==> src/rtl/ram_port_arbiter_if.sv <==
// ram_port_arbiter_if: requester ports plus RAM-side bus of the two-port RAM arbiter.
//   p0_*/p1_*  : req/we/addr/wdata in, gnt/rvalid out, per requester
//   rdata/busy : shared registered read data, init-sweep indicator
//   mem_*      : RAM write enable/address/write data out, async read data in
//   master     : requester + RAM side (drives requests and mem_rdata)
//   slave      : the arbiter
interface ram_port_arbiter_if #(
    parameter int ADDR_BITS = 2,
    parameter int DATA_BITS = 8
);
    logic                 p0_req, p1_req;
    logic                 p0_we, p1_we;
    logic [ADDR_BITS-1:0] p0_addr, p1_addr;
    logic [DATA_BITS-1:0] p0_wdata, p1_wdata;
    logic                 p0_gnt, p1_gnt;
    logic                 p0_rvalid, p1_rvalid;
    logic [DATA_BITS-1:0] rdata;
    logic                 busy;
    logic                 mem_we;
    logic [ADDR_BITS-1:0] mem_addr;
    logic [DATA_BITS-1:0] mem_wdata;
    logic [DATA_BITS-1:0] mem_rdata;

    modport master (
        output p0_req, p1_req, p0_we, p1_we, p0_addr, p1_addr, p0_wdata, p1_wdata, mem_rdata,
        input  p0_gnt, p1_gnt, p0_rvalid, p1_rvalid, rdata, busy, mem_we, mem_addr, mem_wdata
    );

    modport slave (
        input  p0_req, p1_req, p0_we, p1_we, p0_addr, p1_addr, p0_wdata, p1_wdata, mem_rdata,
        output p0_gnt, p1_gnt, p0_rvalid, p1_rvalid, rdata, busy, mem_we, mem_addr, mem_wdata
    );
endinterface

==> src/rtl/ram_port_arbiter.sv <==
// ram_port_arbiter: two-port round-robin RAM arbiter that zero-fills the RAM after reset.
//   clk   : clock, rising edge
//   rst_n : synchronous active-low reset
//   bus   : ram_port_arbiter_if slave (requester ports, shared rdata, busy, RAM bus)
module ram_port_arbiter #(
    parameter int ADDR_BITS = 2,
    parameter int DATA_BITS = 8
) (
    input logic              clk,
    input logic              rst_n,
    ram_port_arbiter_if.slave bus
);
    typedef enum logic {INIT, RUN} state_t;

    state_t               state_q;
    logic [ADDR_BITS-1:0] cnt_q;
    logic                 last_q;
    logic                 rv0_q, rv1_q;
    logic [DATA_BITS-1:0] rdata_q;
    logic                 run, g0, g1, rd0_d, rd1_d;

    // Reset cycles behave like INIT: no grants, sweep drives the RAM bus.
    assign run = rst_n && state_q == RUN;
    // last_q = 1 means port 1 was granted last, so port 0 wins a contention.
    assign g0 = run && bus.p0_req && (!bus.p1_req || last_q);
    assign g1 = run && bus.p1_req && (!bus.p0_req || !last_q);
    assign rd0_d = g0 && !bus.p0_we;
    assign rd1_d = g1 && !bus.p1_we;

    assign bus.p0_gnt    = g0;
    assign bus.p1_gnt    = g1;
    assign bus.p0_rvalid = rv0_q;
    assign bus.p1_rvalid = rv1_q;
    assign bus.rdata     = rdata_q;
    assign bus.busy      = state_q == INIT;
    assign bus.mem_we    = run ? (g0 && bus.p0_we) || (g1 && bus.p1_we) : 1'b1;
    // Idle RUN cycles park the address on port 0.
    assign bus.mem_addr  = !run ? cnt_q : g1 ? bus.p1_addr : bus.p0_addr;
    assign bus.mem_wdata = !run ? '0 : g1 ? bus.p1_wdata : bus.p0_wdata;

    always_ff @(posedge clk) begin
        if (!rst_n) begin
            state_q <= INIT;
            cnt_q   <= '0;
            last_q  <= 1'b1;
            rv0_q   <= 1'b0;
            rv1_q   <= 1'b0;
            rdata_q <= '0;
        end else begin
            if (state_q == INIT) cnt_q <= cnt_q + 1'b1;
            state_q <= (state_q == INIT && cnt_q == '1) ? RUN : state_q;
            rv0_q   <= rd0_d;
            rv1_q   <= rd1_d;
            if (g0 || g1) last_q <= g1;
            if (rd0_d || rd1_d) rdata_q <= bus.mem_rdata;
        end
    end
endmodule

==> src/flat_wrapper.sv <==
// flat-port wrapper written by rule: the top's interface ports become plain ports
module ram_port_arbiter_flat 
#(
    parameter int ADDR_BITS = 2,
    parameter int DATA_BITS = 8
)
  (clk, rst_n, bus_p0_req, bus_p1_req, bus_p0_we, bus_p1_we, bus_p0_addr, bus_p1_addr, bus_p0_wdata, bus_p1_wdata, bus_mem_rdata, bus_p0_gnt, bus_p1_gnt, bus_p0_rvalid, bus_p1_rvalid, bus_rdata, bus_busy, bus_mem_we, bus_mem_addr, bus_mem_wdata);
  ram_port_arbiter_if #(.ADDR_BITS(ADDR_BITS), .DATA_BITS(DATA_BITS)) bus_i ();
  input logic clk;
  input logic rst_n;
  input wire logic [$bits(bus_i.p0_req)-1:0] bus_p0_req;
  input wire logic [$bits(bus_i.p1_req)-1:0] bus_p1_req;
  input wire logic [$bits(bus_i.p0_we)-1:0] bus_p0_we;
  input wire logic [$bits(bus_i.p1_we)-1:0] bus_p1_we;
  input wire logic [$bits(bus_i.p0_addr)-1:0] bus_p0_addr;
  input wire logic [$bits(bus_i.p1_addr)-1:0] bus_p1_addr;
  input wire logic [$bits(bus_i.p0_wdata)-1:0] bus_p0_wdata;
  input wire logic [$bits(bus_i.p1_wdata)-1:0] bus_p1_wdata;
  input wire logic [$bits(bus_i.mem_rdata)-1:0] bus_mem_rdata;
  output wire logic [$bits(bus_i.p0_gnt)-1:0] bus_p0_gnt;
  output wire logic [$bits(bus_i.p1_gnt)-1:0] bus_p1_gnt;
  output wire logic [$bits(bus_i.p0_rvalid)-1:0] bus_p0_rvalid;
  output wire logic [$bits(bus_i.p1_rvalid)-1:0] bus_p1_rvalid;
  output wire logic [$bits(bus_i.rdata)-1:0] bus_rdata;
  output wire logic [$bits(bus_i.busy)-1:0] bus_busy;
  output wire logic [$bits(bus_i.mem_we)-1:0] bus_mem_we;
  output wire logic [$bits(bus_i.mem_addr)-1:0] bus_mem_addr;
  output wire logic [$bits(bus_i.mem_wdata)-1:0] bus_mem_wdata;
  assign bus_i.p0_req = bus_p0_req;
  assign bus_i.p1_req = bus_p1_req;
  assign bus_i.p0_we = bus_p0_we;
  assign bus_i.p1_we = bus_p1_we;
  assign bus_i.p0_addr = bus_p0_addr;
  assign bus_i.p1_addr = bus_p1_addr;
  assign bus_i.p0_wdata = bus_p0_wdata;
  assign bus_i.p1_wdata = bus_p1_wdata;
  assign bus_i.mem_rdata = bus_mem_rdata;
  assign bus_p0_gnt = bus_i.p0_gnt;
  assign bus_p1_gnt = bus_i.p1_gnt;
  assign bus_p0_rvalid = bus_i.p0_rvalid;
  assign bus_p1_rvalid = bus_i.p1_rvalid;
  assign bus_rdata = bus_i.rdata;
  assign bus_busy = bus_i.busy;
  assign bus_mem_we = bus_i.mem_we;
  assign bus_mem_addr = bus_i.mem_addr;
  assign bus_mem_wdata = bus_i.mem_wdata;
  ram_port_arbiter #(.ADDR_BITS(ADDR_BITS), .DATA_BITS(DATA_BITS)) u_core (.clk(clk), .rst_n(rst_n), .bus(bus_i));
endmodule
==> config.mk <==
export PLATFORM = asap7
export DESIGN_NAME = ram_port_arbiter_flat
export DESIGN_NICKNAME = d
export VERILOG_FILES = /design/src/rtl/ram_port_arbiter_if.sv /design/src/rtl/ram_port_arbiter.sv /design/src/flat_wrapper.sv
export SDC_FILE = /design/constraint.sdc
export NUM_CORES = 1
export LEC_CHECK = 0
export BUFFER_PORTS_ARGS = -buffer_cell BUFx2_ASAP7_75t_R
export CORE_MARGIN = 1.2
export CORE_UTILIZATION = 41
export CORNER = WC
export CTS_CLUSTER_DIAMETER = 10
export DETAILED_ROUTE_END_ITERATION = 10
export GPL_ROUTABILITY_DRIVEN = 0
export HOLD_SLACK_MARGIN = 6.0
export PLACE_DENSITY = 0.81
export SLEW_MARGIN = 10
export SYNTH_ARGS = -nofsm -noshare
export SYNTH_HDL_FRONTEND = slang
export SYNTH_SLANG_ARGS = --single-unit
==> constraint.sdc <==
# times in ps, capacitances in fF
create_clock -name clk -period 330 [get_ports clk]
set_input_delay 33 -clock clk [delete_from_list [all_inputs] [get_ports clk]]
set_output_delay 33 -clock clk [all_outputs]
set_load 1 [all_outputs]
**Yosys cells after proc, flatten, opt, wreduce, memory -nomap -nowiden**

Index checks and enable logic that the tools add are counted.

- Register bits: 14
- Memories kept: 0
- Memory bits (read-only): 0
- RAM bits: 0
- Output and inout port bits: 24
- Bits in latches: 0
- Logic and storage cells: 34

- $mul: 0
- Bitwise logic cells: 1
- Muxes and demuxes: 5
- Add/sub/neg operators: 1
- Eq/ne operators: 1
- Divide/modulo/power cells: 0
- Reduce and logical (&&, ||, !) cells: 20
- Shift operators: 0
- $lt $le $gt $ge: 0

Operator list:

| operator | count |
|---|---|
| $mux W8 | 2 |
| $logic_and A1 B1 Y1 | 10 |
| $logic_not A1 Y1 | 5 |
| $logic_or A1 B1 Y1 | 5 |
| $mux W2 | 2 |
| $add A2 B1 Y2 const B | 1 |
| $eq A2 B2 Y1 const B | 1 |
| $mux W1 | 1 |
| $not A1 Y1 | 1 |

**Logic depth before layout (Yosys ltp)**

Gate-level depths: netlist of the first run.

- Depth after elaboration: 6
- Mapped depth: 5
- Gate-level depth less buffers: 4

**Least setup slack after synthesis of the first run**

No wires, ideal clock.

- Path kind: register to register
- Start point: register u_core.last_q
- End point: register u_core.rdata_q[0] (netlist: u_core.bus.rdata[0])
- Arrival time: 353.3 ps
- Stages on the path, launching flop included: 6
- Path slack: -32.6 ps
- Setup time: 9.3 ps
- Clock period less this slack: 362.6 ps
- Data required time: 320.7 ps
- Path through: DFFHQNx1 AND2x4 OR5x1 BUFx6f OA211x2 AO21x2

- Word-level cells in the longest chain between the ends: 5

RTL lines:

| what | RTL line | source |
|---|---|---|
| start: declaration | ram_port_arbiter.sv:17 | `logic last_q;` |
| start signal: assignment | ram_port_arbiter.sv:54 | `if (g0 \|\| g1) last_q <= g1;` |
| $logic_not A1 Y1 | ram_port_arbiter.sv:26 | `assign g1 = run && bus.p1_req && (!bus.p0_req \|\| !last_q);` |
| $logic_or A1 B1 Y1 | ram_port_arbiter.sv:26 |  |
| $logic_and A1 B1 Y1 | ram_port_arbiter.sv:26 |  |
| $logic_and A1 B1 Y1 | ram_port_arbiter.sv:28 | `assign rd1_d = g1 && !bus.p1_we;` |
| $logic_or A1 B1 Y1 (*) | ram_port_arbiter.sv:55 | `if (rd0_d \|\| rd1_d) rdata_q <= bus.mem_rdata;` |
| end signal: assignment | ram_port_arbiter.sv:55 |  |
| end: declaration | ram_port_arbiter.sv:19 | `logic [DATA_BITS-1:0] rdata_q;` |

Every way passes the cells marked *; elsewhere a longest branch is shown, timed or not.
A chain may end at the register's enable or synchronous reset.

**Final worst setup path of the first run**

- Start point: register u_core.last_q
- End point: output bus_mem_wdata[0]

- Word-level cells in the longest chain between the ends: 5

RTL lines:

| what | RTL line | source |
|---|---|---|
| $logic_not A1 Y1 | ram_port_arbiter.sv:26 |  |
| $logic_or A1 B1 Y1 | ram_port_arbiter.sv:26 |  |
| $logic_and A1 B1 Y1 | ram_port_arbiter.sv:26 |  |
| $mux W8 (2 in series) | ram_port_arbiter.sv:39 | `assign bus.mem_wdata = !run ? '0 : g1 ? bus.p1_wdata : bus.p0_wdata;` |
| end: declaration | flat_wrapper.sv:28 | `output wire logic [$bits(bus_i.mem_wdata)-1:0] bus_mem_wdata;` |

No other way between the ends.

==> impl_metrics.toml, run 1 <==
[logic_synthesis]
synth_compound_gate_area_share_pct = 30.65
yosys.area.top_type_share_pct = 31.32
synth-xor-area-share_pct = 1.230
synthesis.area_per_instance_um2 = 0.1154
nets_in_the_synthesized_netlist = 147
synth-seq-cells = 14
synthAdderAreaFrac_pct = 0
netlist-cell-type-count = 19
synth_comb_area_leader = "compound AO/OA/AOI/OAI gates"
yosysTopAreaCell = "DFFHQNx1_ASAP7_75t_R"
yosysWarningCount = 1
register_area_share_after_synthesis_pct = 31.32
synthSimpleGateAreaFrac_pct = 28.19
synth.cell_area_um2 = 13.04
synth.top_cells.by_area = "DFFHQNx1_ASAP7_75t_R, AND2x2_ASAP7_75t_R, OA21x2_ASAP7_75t_R"
synth_cells = 113

[setup_path]
setup.worst_path.end = "bus_mem_wdata[0]"
cp_data_required_time_ps = 297
worst-endpoint-arrival_ps = 349
r2r_setup_slack_ps = -45
worst_path_dominant_cell_family = "buffers and inverters"
critical_path.reg2reg.startpoint = "u_core.last_q$_SDFFE_PN1P_"
timing.reg2reg.worst_path_depth = 6
setup.worst_path.start = "u_core.last_q$_SDFFE_PN1P_"
crit_path_end_kind = "output pin"
critical_path_depth = 6
cp.buffers_inverters = 3
startpoint_type = "flip-flop"
worst_path_most_repeated_cell = "BUFx3_ASAP7_75t_R"
worstPathCellList = "BUFx3, OAI21x1, BUFx6f, AND2x4, OA21x2, BUFx3"
reg2reg_to = "u_core.bus.rdata[3]$_SDFFE_PN0P_"
timing.critical_path.slowest_stage_cell = "DFFHQNx1_ASAP7_75t_R"
critPathMaxFanout = 8
worstSetupPathType = "flip-flop to output pin"
cp_slowest_stage_delay_ps = 87

[sta]
setup_viol = 21
timing.final.max_slew_violations = 0
period_needed_ps = 382.3
fin_worst_hold_slack_ps = 15.77
timing_worst_slew_pin_value_ps = 88.04
layout_setup_ws_ps = -52.31
clock_skew_ps = 4.542
final.period_utilization_pct = 115.9
hold_violations = 0
timing.fmax_ghz = 2.616
grt_setup_unrepaired = "true"
timing.max_slew.rel_slack_pct = 72.49

[power]
internal-power_mw = 0.07427
p_sw_mw = 0.02686
swShare_pct = 26.47
power.share.combinational_pct = 33.0
power_leakage_nw = 344.9
peakVddDrop_uv = 2859
power-per-cell-area_mw_per_mm2 = 4786
pwr-share-clk_pct = 23.8
post-layout-total-power_mw = 0.1015
power.share.sequential_pct = 43.2

[cts]
cts_buffers = 3
cts_sinks = 14
ctsHtreeMaxLevel = 1
clock_tree.root_cell = "BUFx2_ASAP7_75t_R"
cts_buffer_depth = 2
tritoncts_clock_tree = "built"
clock_latency_ps = 62
worst_setup_hold_path_clk_slew_ps = 39

[global_route]
grt_start_max_net_pins = 14
first_global_vias = 1363
wire_length_of_the_first_global_routing_pass_um = 621
globalRouteOverflowTotal = 0
grtUsageTotal_pct = 7.271

[placement]
io_buffer_count = 57
post-dp-hpwl_um = 273.1
dpl_cell_area_um2 = 18.66

[die]
top_level_ports = 58
die-area_um2 = 64.61
fp.dieW_um = 8.038
floorplan.initialDensity_pct = 43.40
placeableCoreArea_um2 = 30.03
placement_rows = 20
die_height_um = 8.038

[worst_hold_path]
hold_class = "primary input to flip-flop"
min_from = "rst_n"

[route]
vias = 1394
route.detailed.drc = 0
drt-vias-per-instance = 5.932
detailedRoute.firstIterationViolations = 33
ant_nets = 0
detail_route.wl_per_cell_um = 1.655
drtPass1Iterations = 2
routed_wirelength_um = 389

[layout]
antenna_cells = 0
number_of_nets_in_the_layout = 230
synth_to_final_area_change_pct = 62.63
drive_gt1_share_pct = 76.41
final_design_area_no_fill_um2 = 21.20

[run]
maxCapViolations = 0

[outcome]
failing_checks = "setup timing"
status = "complete, but fails checks"
[power by group through the flow]
stage / Sequential (mW) / Clock [mW] / Combinational [mW]
4_1_cts: 0.0438 / 0.0244 / 0.0329
5_1_grt: 0.0439 / 0.0261 / 0.0352
3_3_place_gp: 0.0455 / 0 / 0.0266
6_report: 0.0438 / 0.0242 / 0.0335
2_1_floorplan: 0.0458 / 0 / 0.0157
3_5_place_dp: 0.0455 / 0 / 0.0269
[per-layer routing]
| layer | GRT usage [%] | wire length (um) | vias up |
|---|---|---|---|
| M1 | - | - | 546 |
| M2 | 15.24 | 147 | 729 |
| M3 | 14.47 | 183 | 92 |
| M4 | 2.480 | 31 | 27 |
| M5 | 3.302 | 26 | 0 |
| M6 | 0 | 0 | 0 |
| M7 | 0 | 0 | - |
[logic make-up (layout without fill, tap and decap cells)]
kind of cell | count (synthesis) | after routing
compound gates | 37 | 38
xor+xnor | 1 | 1
buf+inv | 20 | 99
flops | 14 | 14
simple gates | 41 | 43
[worst reg2reg max path, stage delays in order (launching register included)]
cell and delay (ps):
DFFHQNx1_ASAP7_75t_R 88, BUFx2_ASAP7_75t_R 37, BUFx2_ASAP7_75t_R 29, AND2x4_ASAP7_75t_R 29, OR5x2_ASAP7_75t_R 87, OA211x2_ASAP7_75t_R 64
AO21x2_ASAP7_75t_R 40
[timing repair]
action / CTS / global route
setup endpoints to repair: 21 / 21
pin swaps: 9 / 10
cloned: 2 / 1
hold endpoints to repair: 8 / 0
setup buffers: 5 / 1
resized for setup: 26 / 1
hold buffers: 8 / 0
[cell usage in the layout (no fill, tap or decap)]
master / synthesis / layout
OA21x2_ASAP7_75t_R: 12 / 13
NOR2x1_ASAP7_75t_R: 3 / 3
AO21x2_ASAP7_75t_R: 8 / 8
AND2x2_ASAP7_75t_R: 28 / 19
OAI21x1_ASAP7_75t_R: 3 / 3
AND3x1_ASAP7_75t_R: 2 / 2
INVx3_ASAP7_75t_R: 0 / 1
AOI21x1_ASAP7_75t_R: 1 / 1
AO221x1_ASAP7_75t_R: 1 / 1
XNOR2x2_ASAP7_75t_R: 1 / 1
AO21x1_ASAP7_75t_R: 2 / 2
DFFHQNx1_ASAP7_75t_R: 14 / 14
AND2x4_ASAP7_75t_R: 1 / 11
OR5x2_ASAP7_75t_R: 0 / 1
NAND2x1_ASAP7_75t_R: 3 / 3
INVx1_ASAP7_75t_R: 14 / 13
OR5x1_ASAP7_75t_R: 1 / 1
BUFx3_ASAP7_75t_R: 0 / 13
BUFx4f_ASAP7_75t_R: 0 / 1
BUFx2_ASAP7_75t_R: 5 / 69
BUFx6f_ASAP7_75t_R: 1 / 2
OR3x1_ASAP7_75t_R: 3 / 3
OA211x2_ASAP7_75t_R: 10 / 10
[per-stage QoR]
step | instances | utilization, % | TNS, ps | setup WS, ps
after floorplan | 113 | - | -229.7 | -28.72
after global placement | 214 | 62.14 | -114.0 | -14.36
after detailed placement | 214 | 62.14 | -154.5 | -19.83
after CTS | 233 | 69.90 | -781.6 | -50.19
after global routing | 235 | 70.58 | -1140 | -66.26
final | 235 | 70.58 | -899.9 | -52.31
[sequential cells by signal, indices dropped and copies added (netlist names)]
signal,cells
u_core.state_q,1
u_core.bus.rdata,8
u_core.cnt_q,2
u_core.last_q,1
u_core.bus.p0_rvalid,1
u_core.bus.p1_rvalid,1
[cell type report]
cell class,instances,area (um2)
fill,159,8.835
multi-input combinational,82,8.733
timing repair buffer,81,6.240
sequential,14,4.082
tap,40,1.166
inverter,14,0.6415
clock buffer,4,0.3353
[how the worst min path moves through the flow]
stage               slack, ps                          endpoint  cells after the start
floorplan                  51  u_core.bus.rdata[0]$_SDFFE_PN0P_                      1
global placement           77  u_core.bus.rdata[2]$_SDFFE_PN0P_                      2
detailed placement         77  u_core.bus.rdata[6]$_SDFFE_PN0P_                      2
CTS                        11       u_core.state_q$_SDFFE_PN0P_                      3
global route               17       u_core.state_q$_SDFFE_PN0P_                      3
finish                     16       u_core.state_q$_SDFFE_PN0P_                      3
[cell usage after synthesis (all sizes together)]
cell type and number:
AND2 29, DFFHQN 14, INV 14, OA21 12, AO21 10, OA211 10, BUF 6, NAND2 3
NOR2 3, OAI21 3, OR3 3, AND3 2, AO221 1, AOI21 1, OR5 1, XNOR2 1
No activity file was read; power rests on OpenSTA's default activity.
==> run 2: changes to the inputs <==
==> constraint.sdc (replaced) <==
# times in ps, capacitances in fF
create_clock -name clk -period 330 [get_ports clk]
set_input_delay 66 -clock clk [delete_from_list [all_inputs] [get_ports clk]]
set_output_delay 66 -clock clk [all_outputs]
set_load 1 [all_outputs]
==> run 2 against run 1 <==
The flow still finishes with violations (setup timing); power is 3.6% lower; clock power is 2% higher; core utilization decreased by 4.3 points; clock-buffer cell count did not move; worst setup slack got worse by 28 ps; sequential power about the same; global-route usage is 0.33 points lower; critical path depth shrank 1; clock skew fell by 0.084 ps; worst hold slack improved by 19 ps; non-clock buffer count is 10 lower; highest routed layer unchanged.
==> impl_metrics.toml, run 2 (synthesis gave the netlist of run 1 again) <==
[route]
ant_nets = 0
drtPass1Iterations = 2
route.detailed.drc = 0
detail_route.wl_per_cell_um = 1.576
routed-wl-m3_um = 143
wl_m2_um = 140
drt-vias-per-instance = 5.790
vias = 1297
routed_wirelength_um = 353
wl_m4_um = 34
detailedRoute.firstIterationViolations = 19

[power]
power_leakage_nw = 324.5
post-layout-total-power_mw = 0.09785
power-per-cell-area_mw_per_mm2 = 4917
peakVddDrop_uv = 2421

[cts]
post_cts_hold_buffer_count = 0
clock_tree.root_cell = "BUFx2_ASAP7_75t_R"
cts_buffer_depth = 2
cts_sinks = 14
tritoncts_clock_tree = "built"
cts_buffers = 3
clock_latency_ps = 63
worst_setup_hold_path_clk_slew_ps = 41
ctsHtreeMaxLevel = 1

[placement]
io_buffer_count = 57
placed_cells = 216
post-dp-hpwl_um = 284
dp_slack_ps = -51.84

[worst_hold_path]
hold_class = "primary input to flip-flop"

[die]
placement_rows = 20
top_level_ports = 58
die_height_um = 8.038
floorplan.initialDensity_pct = 43.40
die-area_um2 = 64.61
fp.dieW_um = 8.038
placeableCoreArea_um2 = 30.03

[layout]
final_common_cell = "BUFx2_ASAP7_75t_R"
top_library_cells_by_usage_in_the_layout_fill_and_taps_aside = "BUFx2_ASAP7_75t_R, AND2x2_ASAP7_75t_R, BUFx3_ASAP7_75t_R"
drive_gt1_share_pct = 74.46
num-fill-cells = 171
largest_register_ffs = 8
number_of_nets_in_the_layout = 219
synth_to_final_area_change_pct = 52.68
layout.cells.non_filler = 224
antenna_cells = 0

[sta]
layout_setup_ws_ps = -80.70
timing_worst_slew_pin_value_ps = 96.81
timing.max_slew.rel_slack_pct = 69.75
period_needed_ps = 410.7
clock_skew_ps = 4.458
final.period_utilization_pct = 124.5
timing.fmax_ghz = 2.435
timing.final.max_slew_violations = 0
setup_viol = 21
grt_setup_unrepaired = "true"
fin_worst_hold_slack_ps = 34.40
hold_violations = 0

[global_route]
grt_start_max_net_pins = 13
first_global_vias = 1322
grtUsageTotal_pct = 6.939
wire_length_of_the_first_global_routing_pass_um = 587
globalRouteOverflowTotal = 0

[setup_path]
cp_data_required_time_ps = 264
worst-endpoint-arrival_ps = 345
startpoint_type = "flip-flop"
crit_path_end_kind = "output pin"
worstSetupPathType = "flip-flop to output pin"
critPathMaxFanout = 5

[outcome]
failing_checks = "setup timing"
status = "complete, but fails checks"

[run]
maxCapViolations = 0
run 2: changes by cell type in the layout (fill, tap and decap cells not counted):
cell / change
BUFx2_ASAP7_75t_R: -15
AND2x4_ASAP7_75t_R: -10
AND2x2_ASAP7_75t_R: +9
BUFx3_ASAP7_75t_R: +4
BUFx6f_ASAP7_75t_R: +1
INVx1_ASAP7_75t_R: +1
INVx3_ASAP7_75t_R: -1
OAI21x1_ASAP7_75t_R: +1
OR5x1_ASAP7_75t_R: -1
run 2: metrics by stage:
step / setup TNS (ps) / area (um2) / utilization (%)
after CTS: -1200 / 19.86 / 66.12
final: -1157 / 19.90 / 66.26
after floorplan: -229.7 / 13.03 / -
after global placement: -601.5 / 18.90 / 62.91
after global routing: -1427 / 19.90 / 66.26
after detailed placement: -736.1 / 18.90 / 62.91
run 2: worst paths after layout:
path / start / endpoint / slack [ps] / depth (start not counted)
setup / recovery: u_core.last_q$_SDFFE_PN1P_ / bus_mem_addr[0] / -81 / 5
hold / removal: bus_mem_rdata[7] / u_core.bus.rdata[7]$_SDFFE_PN0P_ / 34 / 2
setup reg to reg: u_core.last_q$_SDFFE_PN1P_ / u_core.bus.rdata[2]$_SDFFE_PN0P_ / -38 / 5
hold reg to reg: u_core.cnt_q[1]$_SDFFE_PN0N_ / u_core.cnt_q[1]$_SDFFE_PN0N_ / 113 / 2
run 2: cell type report:
type	instances	area (um2)	area share, %
clock buffer	4	0.3353	1.685
timing repair buffer	71	5.642	28.35
multi-input combinational	81	8.063	40.51
inverter	14	0.6124	3.077
tap	40	1.166	5.861
sequential	14	4.082	20.51
run 2: critical path: stages, from the launching register on:
cell and delay [ps]:
DFFHQNx1_ASAP7_75t_R 88, BUFx3_ASAP7_75t_R 42, OA211x2_ASAP7_75t_R 49, AO21x1_ASAP7_75t_R 37
OA21x2_ASAP7_75t_R 37, BUFx3_ASAP7_75t_R 27
run 2: repair_timing:
action	in CTS	in global routing
endpoints found under the hold margin	0	0
pin swaps	17	10
setup buffers	2	0
gates cloned	2	0
resized for setup	14	3
setup endpoints to repair	21	22
run 2: where the power goes:
part	leakage (nW)	switching, mW	internal (mW)	total [mW]
clock	4.71	0.0131	0.0116	0.0247
combinational	283	0.0112	0.0179	0.0294
sequential	36.9	0.00162	0.0422	0.0438
run 2: metal layers:
layer / GRT usage [%] / vias to the layer above / share of wire (%)
M7: 0 / - / 0
M6: 0 / 0 / 0
M5: 4.571 / 0 / 9.6
M4: 2.666 / 29 / 9.6
M3: 12.00 / 97 / 41
M2: 15.09 / 650 / 40
M1: - / 521 / -
==> run 3: changes to the inputs <==
--- a/config.mk
+++ b/config.mk
@@ -14,6 +14,7 @@
 export GPL_ROUTABILITY_DRIVEN = 0
 export HOLD_SLACK_MARGIN = 6.0
 export PLACE_DENSITY = 0.81
+export SKIP_CTS_REPAIR_TIMING = 1
 export SLEW_MARGIN = 10
 export SYNTH_ARGS = -nofsm -noshare
 export SYNTH_HDL_FRONTEND = slang
==> run 3 against run 2 <==
The run still ends with setup timing unresolved; worst setup slack got worse by 13 ps; register-to-register slack improved by 19 ps; sequential share of layout area rose by 0.14 points; largest power group unchanged.
==> impl_metrics.toml, run 3 (synthesis gave the netlist of run 1 again) <==
[power]
power_leakage_nw = 314.6
peakVddDrop_uv = 2408
power-per-cell-area_mw_per_mm2 = 4939

[route]
detailedRoute.firstIterationViolations = 33
detail_route.wl_per_cell_um = 1.554
ant_nets = 0
routed_wirelength_um = 348
drt-vias-per-instance = 5.777
drtPass1Iterations = 2
route.detailed.drc = 0
vias = 1294

[placement]
dpl_cell_area_um2 = 18.90
io_buffer_count = 57
post-dp-hpwl_um = 284

[global_route]
first_global_vias = 1280
globalRouteOverflowTotal = 0
wire_length_of_the_first_global_routing_pass_um = 554
grtUsageTotal_pct = 6.529
grt_start_max_net_pins = 13

[setup_path]
crit_path_end_kind = "output pin"
worst-endpoint-arrival_ps = 358
worstSetupPathType = "flip-flop to output pin"
timing.reg2reg.worst_path_depth = 4
critPathMaxFanout = 5
startpoint_type = "flip-flop"
cp_data_required_time_ps = 264

[sta]
tns_ps = -1143
timing_worst_slew_pin_value_ps = 97.49
timing.final.max_slew_violations = 0
clock_skew_ps = 4.657
final.period_utilization_pct = 128.5
grt_setup_unrepaired = "true"
timing.fmax_ghz = 2.358
fin_worst_hold_slack_ps = 34.07
hold_violations = 0
period_needed_ps = 424.2
setup_viol = 21
layout_setup_ws_ps = -94.17
timing.max_slew.rel_slack_pct = 69.53

[layout]
antenna_cells = 0
largest_register_ffs = 8
final_design_area_no_fill_um2 = 19.77
drive_gt1_share_pct = 74.46
top_library_cells_by_usage_in_the_layout_fill_and_taps_aside = "BUFx2_ASAP7_75t_R, AND2x2_ASAP7_75t_R, INVx1_ASAP7_75t_R, DFFHQNx1_ASAP7_75t_R, OA21x2_ASAP7_75t_R"
synth_to_final_area_change_pct = 51.67
final_common_cell = "BUFx2_ASAP7_75t_R"
number_of_nets_in_the_layout = 219

[cts]
cts_buffer_depth = 2
clock_tree.root_cell = "BUFx2_ASAP7_75t_R"
tritoncts_clock_tree = "built"
cts_sinks = 14
worst_setup_hold_path_clk_slew_ps = 41
cts_buffers = 3
ctsHtreeMaxLevel = 1
clock_latency_ps = 64

[die]
placement_rows = 20
die_height_um = 8.038
top_level_ports = 58
fp.dieW_um = 8.038
die-area_um2 = 64.61
floorplan.initialDensity_pct = 43.40
placeableCoreArea_um2 = 30.03

[worst_hold_path]
hold_class = "primary input to flip-flop"
worst_hold_path.num_cells = 2

[outcome]
status = "complete, but fails checks"
failing_checks = "setup timing"

[run]
maxCapViolations = 0
## run 3: final cells by class
type / instances / area, um2
inverters: 14 / 0.6124
clock buffers: 4 / 0.3353
multi-input cells: 81 / 8.063
fillers: 175 / 10.26
well taps: 40 / 1.166
flip-flops and latches: 14 / 4.082
repair buffers: 71 / 5.511
## run 3: worst paths after layout
path	startpoint	end	slack [ps]
hold reg to reg	u_core.cnt_q[1]$_SDFFE_PN0N_	u_core.cnt_q[1]$_SDFFE_PN0N_	113
hold / removal	bus_mem_rdata[7]	u_core.bus.rdata[7]$_SDFFE_PN0P_	34
setup / recovery	u_core.last_q$_SDFFE_PN1P_	bus_mem_addr[0]	-94
setup reg to reg	u_core.state_q$_SDFFE_PN0P_	u_core.bus.rdata[2]$_SDFFE_PN0P_	-19
## run 3: through the flow
step	power [mW]	std cells	setup slack, ps	utilization [%]
final	0.09764	224	-94.17	65.83
after global routing	0.1012	224	-106.9	65.83
after CTS	0.09593	220	-111.5	64.03
after detailed placement	0.07281	216	-51.84	62.91
after global placement	0.07225	216	-42.11	62.91
after floorplan	0.06144	113	-28.72	-
## run 3: power by group
group / total [mW] / switching, mW / internal (mW) / leakage, nW
combinational: 0.0290 / 0.0111 / 0.0177 / 273
sequential: 0.0439 / 0.00167 / 0.0422 / 36.9
clock: 0.0248 / 0.0132 / 0.0116 / 4.71
## run 3: layer usage
layer	routed length, um	global-route usage (%)
M5	32	4.317
M4	33	2.790
M6	0	0
M7	0	0
M3	141	11.01
M2	140	14.27
## run 3: critical path: stages (launching register included)
cell and delay, ps:
DFFHQNx1_ASAP7_75t_R 97, BUFx3_ASAP7_75t_R 45, OA211x2_ASAP7_75t_R 50, AO21x1_ASAP7_75t_R 38
OA21x2_ASAP7_75t_R 37, BUFx3_ASAP7_75t_R 27
